[src/rtl/mem_arbiter_pkg.sv]
// Shared types and defaults for the single-port RAM arbiter.
// Optional timeout support is enabled with MEM_ARBITER_TIMEOUT_EN.
package mem_arbiter_pkg;

  localparam int unsigned DefWordW     = 32;
  localparam int unsigned DefStarveMax = 3;
  localparam int unsigned DefTimeout   = 64;

  typedef logic [DefWordW-1:0] word_t;

  typedef enum logic [1:0] {
    IDLE    = 2'd0,
    GRANT_I = 2'd1,
    GRANT_D = 2'd2
  } arb_state_t;

  // Width of a counter that must reach max_val; never narrower than one bit.
  function automatic int unsigned cnt_width(input int unsigned max_val);
    return (max_val < 2) ? 1 : int'($clog2(max_val + 1));
  endfunction

endpackage

[src/rtl/mem_arbiter_if.sv]
// Requester/RAM bus bundle for mem_arbiter; slave = arbiter side, master = environment side.
// The err signal exists only when MEM_ARBITER_TIMEOUT_EN is defined.
interface mem_arbiter_if
  import mem_arbiter_pkg::*;
#(
  parameter int unsigned WORD_W = DefWordW
) ();

  logic              iREN;
  logic [WORD_W-1:0] iaddr;
  logic              dREN;
  logic              dWEN;
  logic [WORD_W-1:0] daddr;
  logic [WORD_W-1:0] dstore;
  logic              ram_ready;
  logic [WORD_W-1:0] ram_load;
  logic              ihit;
  logic              dhit;
  logic [WORD_W-1:0] iload;
  logic [WORD_W-1:0] dload;
  logic              ramREN;
  logic              ramWEN;
  logic [WORD_W-1:0] ramaddr;
  logic [WORD_W-1:0] ramstore;
  logic              busy;
`ifdef MEM_ARBITER_TIMEOUT_EN
  logic              err;
`endif

  modport slave (
    input  iREN, iaddr, dREN, dWEN, daddr, dstore, ram_ready, ram_load,
    output ihit, dhit, iload, dload, ramREN, ramWEN, ramaddr, ramstore, busy
`ifdef MEM_ARBITER_TIMEOUT_EN
    , output err
`endif
  );

  modport master (
    output iREN, iaddr, dREN, dWEN, daddr, dstore, ram_ready, ram_load,
    input  ihit, dhit, iload, dload, ramREN, ramWEN, ramaddr, ramstore, busy
`ifdef MEM_ARBITER_TIMEOUT_EN
    , input err
`endif
  );

endinterface

[src/rtl/mem_arbiter.sv]
// Arbitrates one RAM port between instruction fetch and data access, data first with a
// starvation guard for fetch. Define MEM_ARBITER_TIMEOUT_EN to abort stalled grants.
module mem_arbiter
  import mem_arbiter_pkg::*;
#(
  parameter int unsigned WORD_W     = DefWordW,
  parameter int unsigned STARVE_MAX = DefStarveMax
`ifdef MEM_ARBITER_TIMEOUT_EN
  ,
  parameter int unsigned TIMEOUT    = DefTimeout
`endif
) (
  input logic          CLK,
  input logic          nRST,
  mem_arbiter_if.slave bus
);

  localparam int unsigned          StarveW    = cnt_width(STARVE_MAX);
  localparam logic [StarveW-1:0]   StarveMaxC = StarveW'(STARVE_MAX);

  arb_state_t        r_state, w_state_d;
  logic [StarveW-1:0] r_starve, w_starve_d;
  logic              r_ihit, w_ihit_d;
  logic              r_dhit, w_dhit_d;
  logic [WORD_W-1:0] r_iload, w_iload_d;
  logic [WORD_W-1:0] r_dload, w_dload_d;
  logic              r_ramREN, w_ramREN_d;
  logic              r_ramWEN, w_ramWEN_d;
  logic [WORD_W-1:0] r_ramaddr, w_ramaddr_d;
  logic [WORD_W-1:0] r_ramstore, w_ramstore_d;
  logic              r_busy, w_busy_d;
  logic              w_dreq;
  logic              w_force_i;

`ifdef MEM_ARBITER_TIMEOUT_EN
  localparam int unsigned      TmoW    = cnt_width(TIMEOUT);
  localparam logic [TmoW-1:0]  TmoLast = TmoW'(TIMEOUT - 1);

  logic [TmoW-1:0] r_tmo, w_tmo_d;
  logic            r_err, w_err_d;
`endif

  assign w_dreq    = bus.dREN | bus.dWEN;
  // Fetch has waited through STARVE_MAX data grants: it goes next.
  assign w_force_i = bus.iREN && (r_starve == StarveMaxC);

  always_comb begin
    w_state_d    = r_state;
    w_starve_d   = r_starve;
    w_ihit_d     = 1'b0;
    w_dhit_d     = 1'b0;
    w_iload_d    = r_iload;
    w_dload_d    = r_dload;
    w_ramREN_d   = r_ramREN;
    w_ramWEN_d   = r_ramWEN;
    w_ramaddr_d  = r_ramaddr;
    w_ramstore_d = r_ramstore;
`ifdef MEM_ARBITER_TIMEOUT_EN
    w_tmo_d      = r_tmo;
    w_err_d      = r_err;
`endif
    unique case (r_state)
      IDLE: begin
`ifdef MEM_ARBITER_TIMEOUT_EN
        w_tmo_d = '0;
`endif
        if (w_dreq && !w_force_i) begin
          w_state_d    = GRANT_D;
          w_ramaddr_d  = bus.daddr;
          w_ramstore_d = bus.dstore;
          w_ramWEN_d   = bus.dWEN;
          w_ramREN_d   = bus.dREN & ~bus.dWEN;
          if (bus.iREN && (r_starve != StarveMaxC)) begin
            w_starve_d = r_starve + 1'b1;
          end
        end else if (bus.iREN) begin
          w_state_d   = GRANT_I;
          w_ramaddr_d = bus.iaddr;
          w_ramREN_d  = 1'b1;
          w_ramWEN_d  = 1'b0;
          w_starve_d  = '0;
        end
      end
      GRANT_I, GRANT_D: begin
        if (bus.ram_ready) begin
          w_state_d  = IDLE;
          w_ramREN_d = 1'b0;
          w_ramWEN_d = 1'b0;
          if (r_state == GRANT_I) begin
            w_ihit_d  = 1'b1;
            w_iload_d = bus.ram_load;
          end else begin
            w_dhit_d = 1'b1;
            if (r_ramREN) begin
              w_dload_d = bus.ram_load;
            end
          end
        end
`ifdef MEM_ARBITER_TIMEOUT_EN
        else if (r_tmo == TmoLast) begin
          // Abort silently; the still-pending requester is re-arbitrated from IDLE.
          w_state_d  = IDLE;
          w_ramREN_d = 1'b0;
          w_ramWEN_d = 1'b0;
          w_err_d    = 1'b1;
        end else begin
          w_tmo_d = r_tmo + 1'b1;
        end
`endif
      end
      default: w_state_d = IDLE;
    endcase
    w_busy_d = (w_state_d != IDLE);
  end

  always_ff @(posedge CLK) begin
    if (!nRST) begin
      r_state    <= IDLE;
      r_starve   <= '0;
      r_ihit     <= 1'b0;
      r_dhit     <= 1'b0;
      r_iload    <= '0;
      r_dload    <= '0;
      r_ramREN   <= 1'b0;
      r_ramWEN   <= 1'b0;
      r_ramaddr  <= '0;
      r_ramstore <= '0;
      r_busy     <= 1'b0;
`ifdef MEM_ARBITER_TIMEOUT_EN
      r_tmo      <= '0;
      r_err      <= 1'b0;
`endif
    end else begin
      r_state    <= w_state_d;
      r_starve   <= w_starve_d;
      r_ihit     <= w_ihit_d;
      r_dhit     <= w_dhit_d;
      r_iload    <= w_iload_d;
      r_dload    <= w_dload_d;
      r_ramREN   <= w_ramREN_d;
      r_ramWEN   <= w_ramWEN_d;
      r_ramaddr  <= w_ramaddr_d;
      r_ramstore <= w_ramstore_d;
      r_busy     <= w_busy_d;
`ifdef MEM_ARBITER_TIMEOUT_EN
      r_tmo      <= w_tmo_d;
      r_err      <= w_err_d;
`endif
    end
  end

  assign bus.ihit     = r_ihit;
  assign bus.dhit     = r_dhit;
  assign bus.iload    = r_iload;
  assign bus.dload    = r_dload;
  assign bus.ramREN   = r_ramREN;
  assign bus.ramWEN   = r_ramWEN;
  assign bus.ramaddr  = r_ramaddr;
  assign bus.ramstore = r_ramstore;
  assign bus.busy     = r_busy;
`ifdef MEM_ARBITER_TIMEOUT_EN
  assign bus.err      = r_err;
`endif

endmodule

[src/flat_wrapper.sv]
// flat-port wrapper written by rule: the top's interface ports become plain ports
module mem_arbiter_flat import mem_arbiter_pkg::*;
#(
  parameter int unsigned WORD_W     = DefWordW,
  parameter int unsigned STARVE_MAX = DefStarveMax

)
  (CLK, nRST, bus_iREN, bus_iaddr, bus_dREN, bus_dWEN, bus_daddr, bus_dstore, bus_ram_ready, bus_ram_load, bus_ihit, bus_dhit, bus_iload, bus_dload, bus_ramREN, bus_ramWEN, bus_ramaddr, bus_ramstore, bus_busy);
  mem_arbiter_if #(.WORD_W(WORD_W)) bus_i ();
  input logic CLK;
  input logic nRST;
  input wire logic [$bits(bus_i.iREN)-1:0] bus_iREN;
  input wire logic [$bits(bus_i.iaddr)-1:0] bus_iaddr;
  input wire logic [$bits(bus_i.dREN)-1:0] bus_dREN;
  input wire logic [$bits(bus_i.dWEN)-1:0] bus_dWEN;
  input wire logic [$bits(bus_i.daddr)-1:0] bus_daddr;
  input wire logic [$bits(bus_i.dstore)-1:0] bus_dstore;
  input wire logic [$bits(bus_i.ram_ready)-1:0] bus_ram_ready;
  input wire logic [$bits(bus_i.ram_load)-1:0] bus_ram_load;
  output wire logic [$bits(bus_i.ihit)-1:0] bus_ihit;
  output wire logic [$bits(bus_i.dhit)-1:0] bus_dhit;
  output wire logic [$bits(bus_i.iload)-1:0] bus_iload;
  output wire logic [$bits(bus_i.dload)-1:0] bus_dload;
  output wire logic [$bits(bus_i.ramREN)-1:0] bus_ramREN;
  output wire logic [$bits(bus_i.ramWEN)-1:0] bus_ramWEN;
  output wire logic [$bits(bus_i.ramaddr)-1:0] bus_ramaddr;
  output wire logic [$bits(bus_i.ramstore)-1:0] bus_ramstore;
  output wire logic [$bits(bus_i.busy)-1:0] bus_busy;
  assign bus_i.iREN = bus_iREN;
  assign bus_i.iaddr = bus_iaddr;
  assign bus_i.dREN = bus_dREN;
  assign bus_i.dWEN = bus_dWEN;
  assign bus_i.daddr = bus_daddr;
  assign bus_i.dstore = bus_dstore;
  assign bus_i.ram_ready = bus_ram_ready;
  assign bus_i.ram_load = bus_ram_load;
  assign bus_ihit = bus_i.ihit;
  assign bus_dhit = bus_i.dhit;
  assign bus_iload = bus_i.iload;
  assign bus_dload = bus_i.dload;
  assign bus_ramREN = bus_i.ramREN;
  assign bus_ramWEN = bus_i.ramWEN;
  assign bus_ramaddr = bus_i.ramaddr;
  assign bus_ramstore = bus_i.ramstore;
  assign bus_busy = bus_i.busy;
  mem_arbiter #(.WORD_W(WORD_W), .STARVE_MAX(STARVE_MAX)) u_core (.CLK(CLK), .nRST(nRST), .bus(bus_i));
endmodule
[config.mk]
export PLATFORM = asap7
export DESIGN_NAME = mem_arbiter_flat
export DESIGN_NICKNAME = d
export VERILOG_FILES = /design/src/rtl/mem_arbiter_pkg.sv /design/src/rtl/mem_arbiter_if.sv /design/src/rtl/mem_arbiter.sv /design/src/flat_wrapper.sv
export SDC_FILE = /design/constraint.sdc
export NUM_CORES = 1
export LEC_CHECK = 0
export BUFFER_PORTS_ARGS = -buffer_cell BUFx4_ASAP7_75t_R
export CORE_ASPECT_RATIO = 1.4
export CORE_MARGIN = 1
export CORE_UTILIZATION = 53
export CORNER = BC
export DETAILED_ROUTE_END_ITERATION = 8
export PLACE_DENSITY = 0.8
export SKIP_LAST_GASP = 1
export SYNTH_ARGS = -nofsm -noshare
export SYNTH_HDL_FRONTEND = slang
export SYNTH_SLANG_ARGS = --single-unit
[constraint.sdc]
# times in ps, capacitances in fF
create_clock -name CLK -period 195 [get_ports CLK]
set_input_delay 19.5 -clock CLK [delete_from_list [all_inputs] [get_ports CLK]]
set_output_delay 19.5 -clock CLK [all_outputs]
set_load 5 [all_outputs]
==> flow_summary.toml, run 1 <==
[outcome]
status = "finished, final reports clean"

[pwr]
p_per_area_nw_per_um2 = 22800
seqPwrFrac_pct = 35.7
p_int_mw = 2.44
swShare_pct = 28.1
power_leakage_nw = 90.1
p_sw_mw = 0.951
irDropWorstVdd_v = 0.00847
p_clk_share_pct = 38.5
power_frac_comb_pct = 25.8

[flow_run]
drv_cap = 0

[worst_setup_path]
path_class = "register to register"
critPathSlowestCell = "DFFHQNx1"
crit_path_cell_trace = "OA211x2 > NOR2x1 > BUFx6f > OA31x2"
worstPathRequired_ps = 248
reg2reg_depth = 4
cp_top_family = "compound AO/OA/AOI/OAI gates"
r2r_end = "u_core.bus.ramaddr[0]$_SDFFE_PN0P_"
worstSetupEndpointType = "register"
worstPathMaxFanout = 30
critPathBufInv = 1
worstReg2RegStart = "u_core.r_state[1]$_SDFF_PN0_"
cp.arrival_ps = 241
critPathMaxStageDelay_ps = 46
start_kind = "register"
r2r_setup_slack_ps = 7

[logic_synthesis]
ys.warnings.count = 1
ys_seq_elements = 137
netlist_instances = 780
synth_top_area_share_pct = 37.5
yosysUniqueCellTypes = 27
syn_nets = 914
syn_avg_cell_area_sq_um = 0.137
synth_area_sq_um = 107
synthTopCellsByArea = "DFFHQNx1 37%, OA211x2 14%, OA31x2 13%"
yosysSeqAreaShare_pct = 37.5
yosysTopAreaCell = "DFFHQNx1"

[clock_tree]
clock-sinks = 137
clk_latency_ps = 61
clk_pin_slew_ps = 12
cts_setup_buffers = 0
root_buffer = "BUFx4"
cts_tree = "built"
cts_buffers = 17
htree_levels = 4
cts_resized = 0
cts_hold_buf = 100
clock_tree.buffer_depth = 2

[timing]
fmax_ghz = 5.31
tns_ps = 0
whs_ps = 2.22
fin_skew_ps = 3.39
post-route-period-util_pct = 96.6
rsz0062_at_grt = "false"
finalHoldViolCount = 0
maxSlewHeadroom_pct = 74.5
worst-slew-pin-transition_ps = 81.5
fin_crit_ps = 188
setup_viol = 0
final.setup.worst_slack_ps = 6.59
final_max_slew_viol_count = 0

[worst_hold_path]
hold-path-cell-count = 5
min_to = "u_core.bus.ramstore[3]$_SDFFE_PN0P_"
worstHoldStart = "bus_dstore[3]"
hold_path_class = "input pin to register"

[placement]
post-place-cells = 1118
io_buffer_count = 266
dp_hpwl_mm = 1.90
place_congestion = 0.560
pre_cts_ws_ps = 11.9

[global_route]
overflow = 0
grtUsageTotal_pct = 12.4
grt_max_degree = 56
grt_use_m4_pct = 5.44
grt_use_m3_pct = 27.0
busiest_layer = "M3"
grt_pass1_wl_mm = 4.20
grt_pass1_vias = 8431
grt.m2_usage_pct = 24.0

[final_layout]
ff_latch_area_sq_um = 39.9
most-common-layout-cells = "267 x BUFx4, 169 x INVx1, 137 x DFFHQNx1"
mostFrequentLayoutCell = "BUFx4"
multiInputGateArea_sq_um = 51.9
n_fill_cell = 859
layout.cells.non_filler = 1264
fin_nets = 1264
areaGrowthSynthToFinish_pct = 39.7
antenna_cells = 0
drive_above_1_share_pct = 60.1

[die]
die_y_um = 18.8
start_util_pct = 54.2
die_w_um = 14.0
rows = 61
dieArea_sq_um = 263
pin_count = 267
core-area_sq_um = 197

[detailed_routing]
drt-total-wl_mm = 2.77
wl_m3_mm = 1.42
first_iter_violations = 184
wire_per_inst_um = 2.19
m4_length_um = 327
via_per_inst = 7.13
ant_nets = 0
drc_errors = 0
vias = 9006
wl_m2_um = 884
firstDrtPassIters = 3
-- synth_stat cells --
master    instances
OR5x1            32
NAND2x1           4
XOR2x2            1
AND3x1            4
OR4x1            32
BUFx6f            6
NOR2x1            3
OA21x2            3
AND2x2           34
AO22x1           32
AOI21x1           3
AOI221x1          1
AO21x1            1
AOI211x1         32
OR2x2             2
BUFx2            67
INVx2             2
BUFx4f            5
AO33x2            1
OAI21x1           2
OA31x2           64
BUFx3             9
INVx1           169
OR3x1             1
AND4x1            3
DFFHQNx1        137
OA211x2         130
-- cells by family (layout without fill, tap and decap cells) --
logic type / after synthesis / count (layout) / synth area share [%]
xor gates and xnor gates: 1 / 1 / 0.151
AOI/OAI and AO/OA: 269 / 269 / 37.8
DFF: 137 / 137 / 37.5
buffers and inverters: 258 / 620 / 13.7
and+or+nand+nor: 115 / 115 / 10.8
-- sequential cells by signal, summed over array words and instances, names as in the netlist --
signal	count
u_core.bus.busy	1
u_core.bus.dhit	1
u_core.bus.dload	32
u_core.bus.ihit	1
u_core.bus.iload	32
u_core.bus.ramREN	1
u_core.bus.ramWEN	1
u_core.bus.ramaddr	32
u_core.bus.ramstore	32
u_core.r_starve	2
u_core.r_state	2
-- per-layer routing --
| layer | up-vias | share of wire (%) |
|---|---|---|
| M7 | - | 0 |
| M6 | 0 | 0 |
| M5 | 0 | 4.9 |
| M4 | 145 | 12 |
| M3 | 671 | 51 |
| M2 | 4695 | 32 |
| M1 | 3495 | - |
-- power groups by stage --
stage,registers [mW],logic [mW],clock network [mW]
floorplan,1.24,0.556,0
global placement,1.24,0.815,0
detailed placement,1.24,0.819,0
CTS,1.21,0.868,1.31
global route,1.21,0.903,1.34
finish,1.21,0.874,1.31
-- worst max-delay path by stage --
stage	from	end	slack, ps	cells past startpoint
after floorplan	u_core.bus.ramREN$_SDFFE_PN0P_	u_core.bus.dload[10]$_SDFFE_PN0P_	29	4
after global placement	u_core.r_state[1]$_SDFF_PN0_	u_core.bus.ramstore[13]$_SDFFE_PN0P_	14	4
after detailed placement	u_core.r_state[1]$_SDFF_PN0_	u_core.bus.ramstore[14]$_SDFFE_PN0P_	12	4
after CTS	u_core.r_state[1]$_SDFF_PN0_	u_core.bus.ramstore[14]$_SDFFE_PN0P_	9	4
after global routing	u_core.r_state[1]$_SDFF_PN0_	u_core.bus.ramstore[12]$_SDFFE_PN0P_	0.6	4
final	u_core.r_state[1]$_SDFF_PN0_	u_core.bus.ramaddr[0]$_SDFFE_PN0P_	7	4
-- worst min-delay path, delay by kind of cell --
| family | cells | cell delay, ps |
|---|---|---|
| buf+inv | 3 | 32 |
| compound gates | 2 | 24 |
-- layout make-up --
cell class / count / area share, %
tap: 122 / 2.39
clock buffer: 23 / 3.64
clock inverter: 8 / 0.666
sequential: 137 / 26.8
inverter: 171 / 5.04
multi-input combinational: 385 / 34.9
timing repair buffer: 418 / 26.5
-- metrics by stage --
step,cell area [sq um],util [%],power (mW)
finish,149,75.7,3.39
global route,149,75.7,3.46
CTS,148,75.2,3.39
global placement,134,68.2,2.05
detailed placement,134,68.2,2.06
floorplan,107,-,1.79
Note: power is estimated with default switching activity, not from simulation.
==> run 2, diff against run 1 <==
==> constraint.sdc (replaced) <==
# times in ps, capacitances in fF
create_clock -name CLK -period 195 [get_ports CLK]
set_input_delay 9.75 -clock CLK [delete_from_list [all_inputs] [get_ports CLK]]
set_output_delay 9.75 -clock CLK [all_outputs]
set_load 5 [all_outputs]
==> flow_summary.toml, run 2 (synthesized netlist as in run 1, its figures left out) <==
[timing]
maxSlewHeadroom_pct = 71.3
fmax_ghz = 5.26
fin_skew_ps = 2.81
setup_viol = 0
fin_crit_ps = 190
rsz0062_at_grt = "false"
finalHoldViolCount = 0
final_max_slew_viol_count = 0
worst-slew-pin-transition_ps = 91.7
tns_ps = 0
post-route-period-util_pct = 97.6

[clock_tree]
cts_tree = "built"
clk_pin_slew_ps = 12
htree_levels = 4
clock-sinks = 137
cts_buffers = 17
root_buffer = "BUFx4"
clk_latency_ps = 61
clock_tree.buffer_depth = 2

[die]
core-area_sq_um = 197
start_util_pct = 54.2
rows = 61
dieArea_sq_um = 263
die_w_um = 14.0
die_y_um = 18.8
pin_count = 267

[final_layout]
multiInputGateArea_sq_um = 51.9
n_fill_cell = 787
areaGrowthSynthToFinish_pct = 47.5
fin_nets = 1374
ff_latch_area_sq_um = 39.9
antenna_cells = 0
final_core_util_pct = 80.0
mostFrequentLayoutCell = "BUFx4"
drive_above_1_share_pct = 63.6
most-common-layout-cells = "267 x BUFx4, 225 x BUFx2, 169 x INVx1"

[placement]
dp_hpwl_mm = 1.91
io_buffer_count = 266
place_congestion = 0.547

[worst_setup_path]
worstPathRequired_ps = 243
path_class = "register to register"
worstSetupEndpointType = "register"
r2r_setup_slack_ps = 5
cp-startpoint = "u_core.r_state[0]$_SDFF_PN0_"
endpoint = "u_core.bus.ramstore[24]$_SDFFE_PN0P_"
worstReg2RegStart = "u_core.r_state[0]$_SDFF_PN0_"
reg2reg_depth = 5
worstPathMaxFanout = 35
r2r_end = "u_core.bus.ramstore[24]$_SDFFE_PN0P_"
cp.arrival_ps = 238
critPathMaxStageDelay_ps = 43
crit_path_cell_trace = "OA211x2 > BUFx6f > BUFx6f > OA211x2 > AOI211x1"
critPathSlowestCell = "DFFHQNx1"
start_kind = "register"

[pwr]
p_int_mw = 2.49
p_clk_share_pct = 37.6
power_frac_comb_pct = 27.6
p_per_area_nw_per_um2 = 22100
power_leakage_nw = 95.5
p_sw_mw = 0.976
irDropWorstVdd_v = 0.00879
seqPwrFrac_pct = 34.8
swShare_pct = 28.2

[detailed_routing]
wire_per_inst_um = 2.21
drt-total-wl_mm = 3.04
vias = 9706
ant_nets = 0
m4_length_um = 332
first_iter_violations = 202
wl_m3_mm = 1.57
via_per_inst = 7.06
firstDrtPassIters = 5
wl_m2_um = 945
drc_errors = 0

[global_route]
overflow = 0
grt_pass1_vias = 9474
grt_pass1_wl_mm = 4.68
grt_max_degree = 44
grtUsageTotal_pct = 13.8

[worst_hold_path]
hold_path_class = "input pin to register"

[outcome]
status = "finished, final reports clean"

[flow_run]
drv_cap = 0
==> run 2: changes by cell type in the layout (fill, tap and decap cells not counted), sizes merged <==
cell and change:
BUF +111
==> run 2: cell type report <==
cell class / count / share of cell area [%]
inverter: 171 / 4.78
clock buffer: 24 / 3.47
multi-input combinational: 385 / 33.0
timing repair buffer: 528 / 30.4
tap: 122 / 2.26
clock inverter: 8 / 0.621
sequential: 137 / 25.4
==> run 2: worst min-delay path by stage <==
stage / from / to / slack (ps) / cells after the start
floorplan: bus_ram_ready / u_core.bus.dhit$_SDFF_PN0_ / 10 / 1
global placement: bus_ram_ready / u_core.bus.dhit$_SDFF_PN0_ / 34 / 2
detailed placement: bus_ram_ready / u_core.bus.dhit$_SDFF_PN0_ / 35 / 2
CTS: bus_ram_load[12] / u_core.bus.iload[12]$_SDFFE_PN0P_ / 0.08 / 4
global route: bus_ram_load[27] / u_core.bus.iload[27]$_SDFFE_PN0P_ / 0.2 / 4
finish: bus_ram_load[27] / u_core.bus.iload[27]$_SDFFE_PN0P_ / 2 / 4
==> run 2: worst max-delay path: cells and delay by family (launching register included) <==
kind	cells	cell delay [ps]
flip-flops	1	43
buffers and inverters	2	34
AO/OA/AOI/OAI	3	87
==> run 2: power by group through the flow <==
stage / logic, mW / registers (mW) / clock network (mW)
floorplan: 0.556 / 1.24 / 0
global placement: 0.823 / 1.24 / 0
detailed placement: 0.826 / 1.24 / 0
CTS: 0.941 / 1.21 / 1.31
global route: 0.984 / 1.21 / 1.34
finish: 0.956 / 1.21 / 1.30
==> run 2: what timing repair did <==
| action | CTS | global route |
|---|---|---|
| setup buffers | 0 | 0 |
| endpoints found under the hold margin | 135 | 8 |
| resized for setup | 0 | 0 |
| hold buffers | 216 | 8 |
==> run 2: stage by stage <==
step           cells  total power, mW  hold slack [ps]  area [sq um]  setup WS, ps
2_1_floorplan    780             1.79             10.4           107          29.3
3_3_place_gp    1119             2.06             34.4           134          20.0
3_5_place_dp    1119             2.06             34.6           134          17.6
4_1_cts         1367             3.46           0.0832           157          14.2
5_1_grt         1375             3.53            0.188           157          4.21
6_report        1375             3.47             1.88           157          4.73
==> run 2: layer usage <==
layer | global-route usage [%] | vias up | part of all wire [%]
M1 | - | 3716 | -
M6 | 0 | 0 | 0
M4 | 5.24 | 180 | 11
M2 | 26.2 | 5109 | 31
M7 | 0 | - | 0
M3 | 30.3 | 701 | 52
M5 | 5.31 | 0 | 6.1
==> run 3, diff against run 2 <==
--- a/config.mk
+++ b/config.mk
@@ -5,14 +5,16 @@
 export SDC_FILE = /design/constraint.sdc
 export NUM_CORES = 1
 export LEC_CHECK = 0
+export ABC_AREA = 1
 export BUFFER_PORTS_ARGS = -buffer_cell BUFx4_ASAP7_75t_R
 export CORE_ASPECT_RATIO = 1.4
 export CORE_MARGIN = 1
-export CORE_UTILIZATION = 53
+export CORE_UTILIZATION = 52
 export CORNER = BC
 export DETAILED_ROUTE_END_ITERATION = 8
 export PLACE_DENSITY = 0.8
 export SKIP_LAST_GASP = 1
+export SLEW_MARGIN = 0
 export SYNTH_ARGS = -nofsm -noshare
 export SYNTH_HDL_FRONTEND = slang
 export SYNTH_SLANG_ARGS = --single-unit
==> flow_summary.toml, run 3 <==
[logic_synthesis]
yosysMostFrequentCell = "INVx1"
synth_area_sq_um = 96.7
yosysTopAreaCell = "DFFHQNx1"
yosysSeqAreaShare_pct = 41.3
synthFlopType = "DFFHQNx1"
syn_avg_cell_area_sq_um = 0.128
ys_seq_elements = 137
synthTopCellsByArea = "DFFHQNx1 41%, AOI21x1 17%, OAI21x1 12%"
yosysUniqueCellTypes = 21
synth_top_area_share_pct = 41.3
synthArstFlopShare_pct = 0
syn_nets = 888
ys.warnings.count = 1
synth_common_cells = "175 x INVx1, 137 x AOI21x1, 137 x DFFHQNx1"
netlist_instances = 754

[die]
die_w_um = 13.5
dieArea_sq_um = 245
die_y_um = 18.1
rows = 59
pin_count = 267
core-area_sq_um = 182
start_util_pct = 53.0

[detailed_routing]
ant_nets = 0
drt-total-wl_mm = 2.91
firstDrtPassIters = 4
drc_errors = 0
vias = 9334
first_iter_violations = 109
via_per_inst = 5.96
wire_per_inst_um = 1.86

[final_layout]
layout.cells.non_filler = 1565
ff_latch_area_sq_um = 40.0
multiInputGateArea_sq_um = 44.0
n_fill_cell = 596
fin_nets = 1569
areaGrowthSynthToFinish_pct = 68.0
antenna_cells = 0
most-common-layout-cells = "424 x BUFx2, 267 x BUFx4, 174 x INVx1"
drive_above_1_share_pct = 58.5
mostFrequentLayoutCell = "BUFx2"

[global_route]
grt_use_m3_pct = 25.5
grt_use_m4_pct = 5.50
grt_max_degree = 98
grtUsageTotal_pct = 11.9
overflow = 0
grt_pass1_wl_mm = 3.75
grt.m2_usage_pct = 21.9
busiest_layer = "M3"
grt_pass1_vias = 8120

[worst_setup_path]
cp.arrival_ps = 245
critPathMaxStageDelay_ps = 50
critPathSlowestCell = "DFFHQNx2"
path_class = "register to register"
worstSetupEndpointType = "register"
worstPathMaxFanout = 14
worstPathRequired_ps = 248
crit_path_cell_trace = "NAND2x2 > INVx1 > OAI21x1 > BUFx4f > AOI21x1 > BUFx2 > AOI21x1 > BUFx2"
start_kind = "register"

[pwr]
power_leakage_nw = 98.7
p_int_mw = 2.46
p_per_area_nw_per_um2 = 21900
power_frac_comb_pct = 30.6
p_sw_mw = 1.10
p_total_mw = 3.55
seqPwrFrac_pct = 34.1
swShare_pct = 30.9
p_clk_share_pct = 35.3
irDropWorstVdd_v = 0.00877

[placement]
post-place-cells = 1108
place_congestion = 0.570
io_buffer_count = 266
dp_hpwl_mm = 1.58

[timing]
post-route-period-util_pct = 98.1
final_max_slew_viol_count = 0
maxSlewHeadroom_pct = 34.4
tns_ps = 0
fmax_ghz = 5.23
finalHoldViolCount = 0
worst-slew-pin-transition_ps = 210
fin_skew_ps = 3.33
fin_crit_ps = 191
setup_viol = 0

[clock_tree]
htree_levels = 4
cts_buffers = 17
root_buffer = "BUFx4"
clock_tree.buffer_depth = 2
cts_tree = "built"
clock-sinks = 137
clk_pin_slew_ps = 13
clk_latency_ps = 61

[outcome]
status = "finished, final reports clean"

[worst_hold_path]
hold_path_class = "input pin to register"

[flow_run]
drv_cap = 0
==> run 3: path summary, 6_finish.rpt <==
path                                                        from                                  end  slack (ps)  depth (start not counted)
worst min-delay path                                        nRST     u_core.bus.dload[4]$_SDFFE_PN0P_         0.4                          4
worst max register to register      u_core.r_state[1]$_SDFF_PN0_  u_core.bus.ramaddr[23]$_SDFFE_PN0P_           4                          8
worst min register to register  u_core.bus.iload[0]$_SDFFE_PN0P_     u_core.bus.iload[0]$_SDFFE_PN0P_          36                          1
worst max-delay path                u_core.r_state[1]$_SDFF_PN0_  u_core.bus.ramaddr[23]$_SDFFE_PN0P_           4                          8
==> run 3: what timing repair did <==
| action | CTS | global route |
|---|---|---|
| setup buffers | 0 | 2 |
| hold buffers | 229 | 195 |
| endpoints found under the hold margin | 136 | 91 |
| endpoints found under the setup margin | 0 | 24 |
| resized for setup | 0 | 2 |
==> run 3: critical path, delay by kind of cell, from the launching register on <==
| family | cells | cell delay, ps |
|---|---|---|
| flip-flops | 1 | 50 |
| buffers and inverters | 4 | 74 |
| AO/OA/AOI/OAI | 3 | 31 |
| AND/OR/NAND/NOR | 1 | 19 |
==> run 3: routing by layer <==
metal  wire, um  part of all wire (%)
M7            0                     0
M6            0                     0
M5          194                   6.7
M4          290                    10
M3         1570                    54
M2          852                    29
==> run 3: cell type report <==
type | count | area share (%)
Inverter | 175 | 4.72
Tap cell | 118 | 2.12
Clock inverter | 11 | 0.997
Multi-Input combinational cell | 391 | 27.1
Sequential cell | 137 | 24.6
Clock buffer | 20 | 2.88
Timing Repair Buffer | 713 | 37.6
==> run 3: stage by stage <==
stage	utilization, %	hold slack (ps)	setup WS, ps	area [sq um]
2_1_floorplan	-	9.76	29.7	96.7
3_3_place_gp	68.5	31.6	15.7	125
3_5_place_dp	68.5	32.0	13.9	125
4_1_cts	81.1	-32.4	2.87	148
6_report	89.0	0.418	3.71	162
5_1_grt	89.0	-1.01	-1.21	162
==> run 3: logic make-up (layout without fill, tap and decap cells) <==
group | after synthesis | in the layout | share of synthesized area [%]
flip-flops | 137 | 137 | 41.3
AND/OR/NAND/NOR | 89 | 89 | 10.3
buffers and inverters | 226 | 919 | 13.3
AO/OA/AOI/OAI | 302 | 302 | 35.1
==> run 3: power by group through the flow <==
stage | clock (mW) | sequential [mW] | combinational (mW)
6_report | 1.25 | 1.21 | 1.09
5_1_grt | 1.29 | 1.22 | 1.12
4_1_cts | 1.25 | 1.21 | 0.959
3_5_place_dp | 0 | 1.24 | 0.828
3_3_place_gp | 0 | 1.24 | 0.823
2_1_floorplan | 0 | 1.24 | 0.565
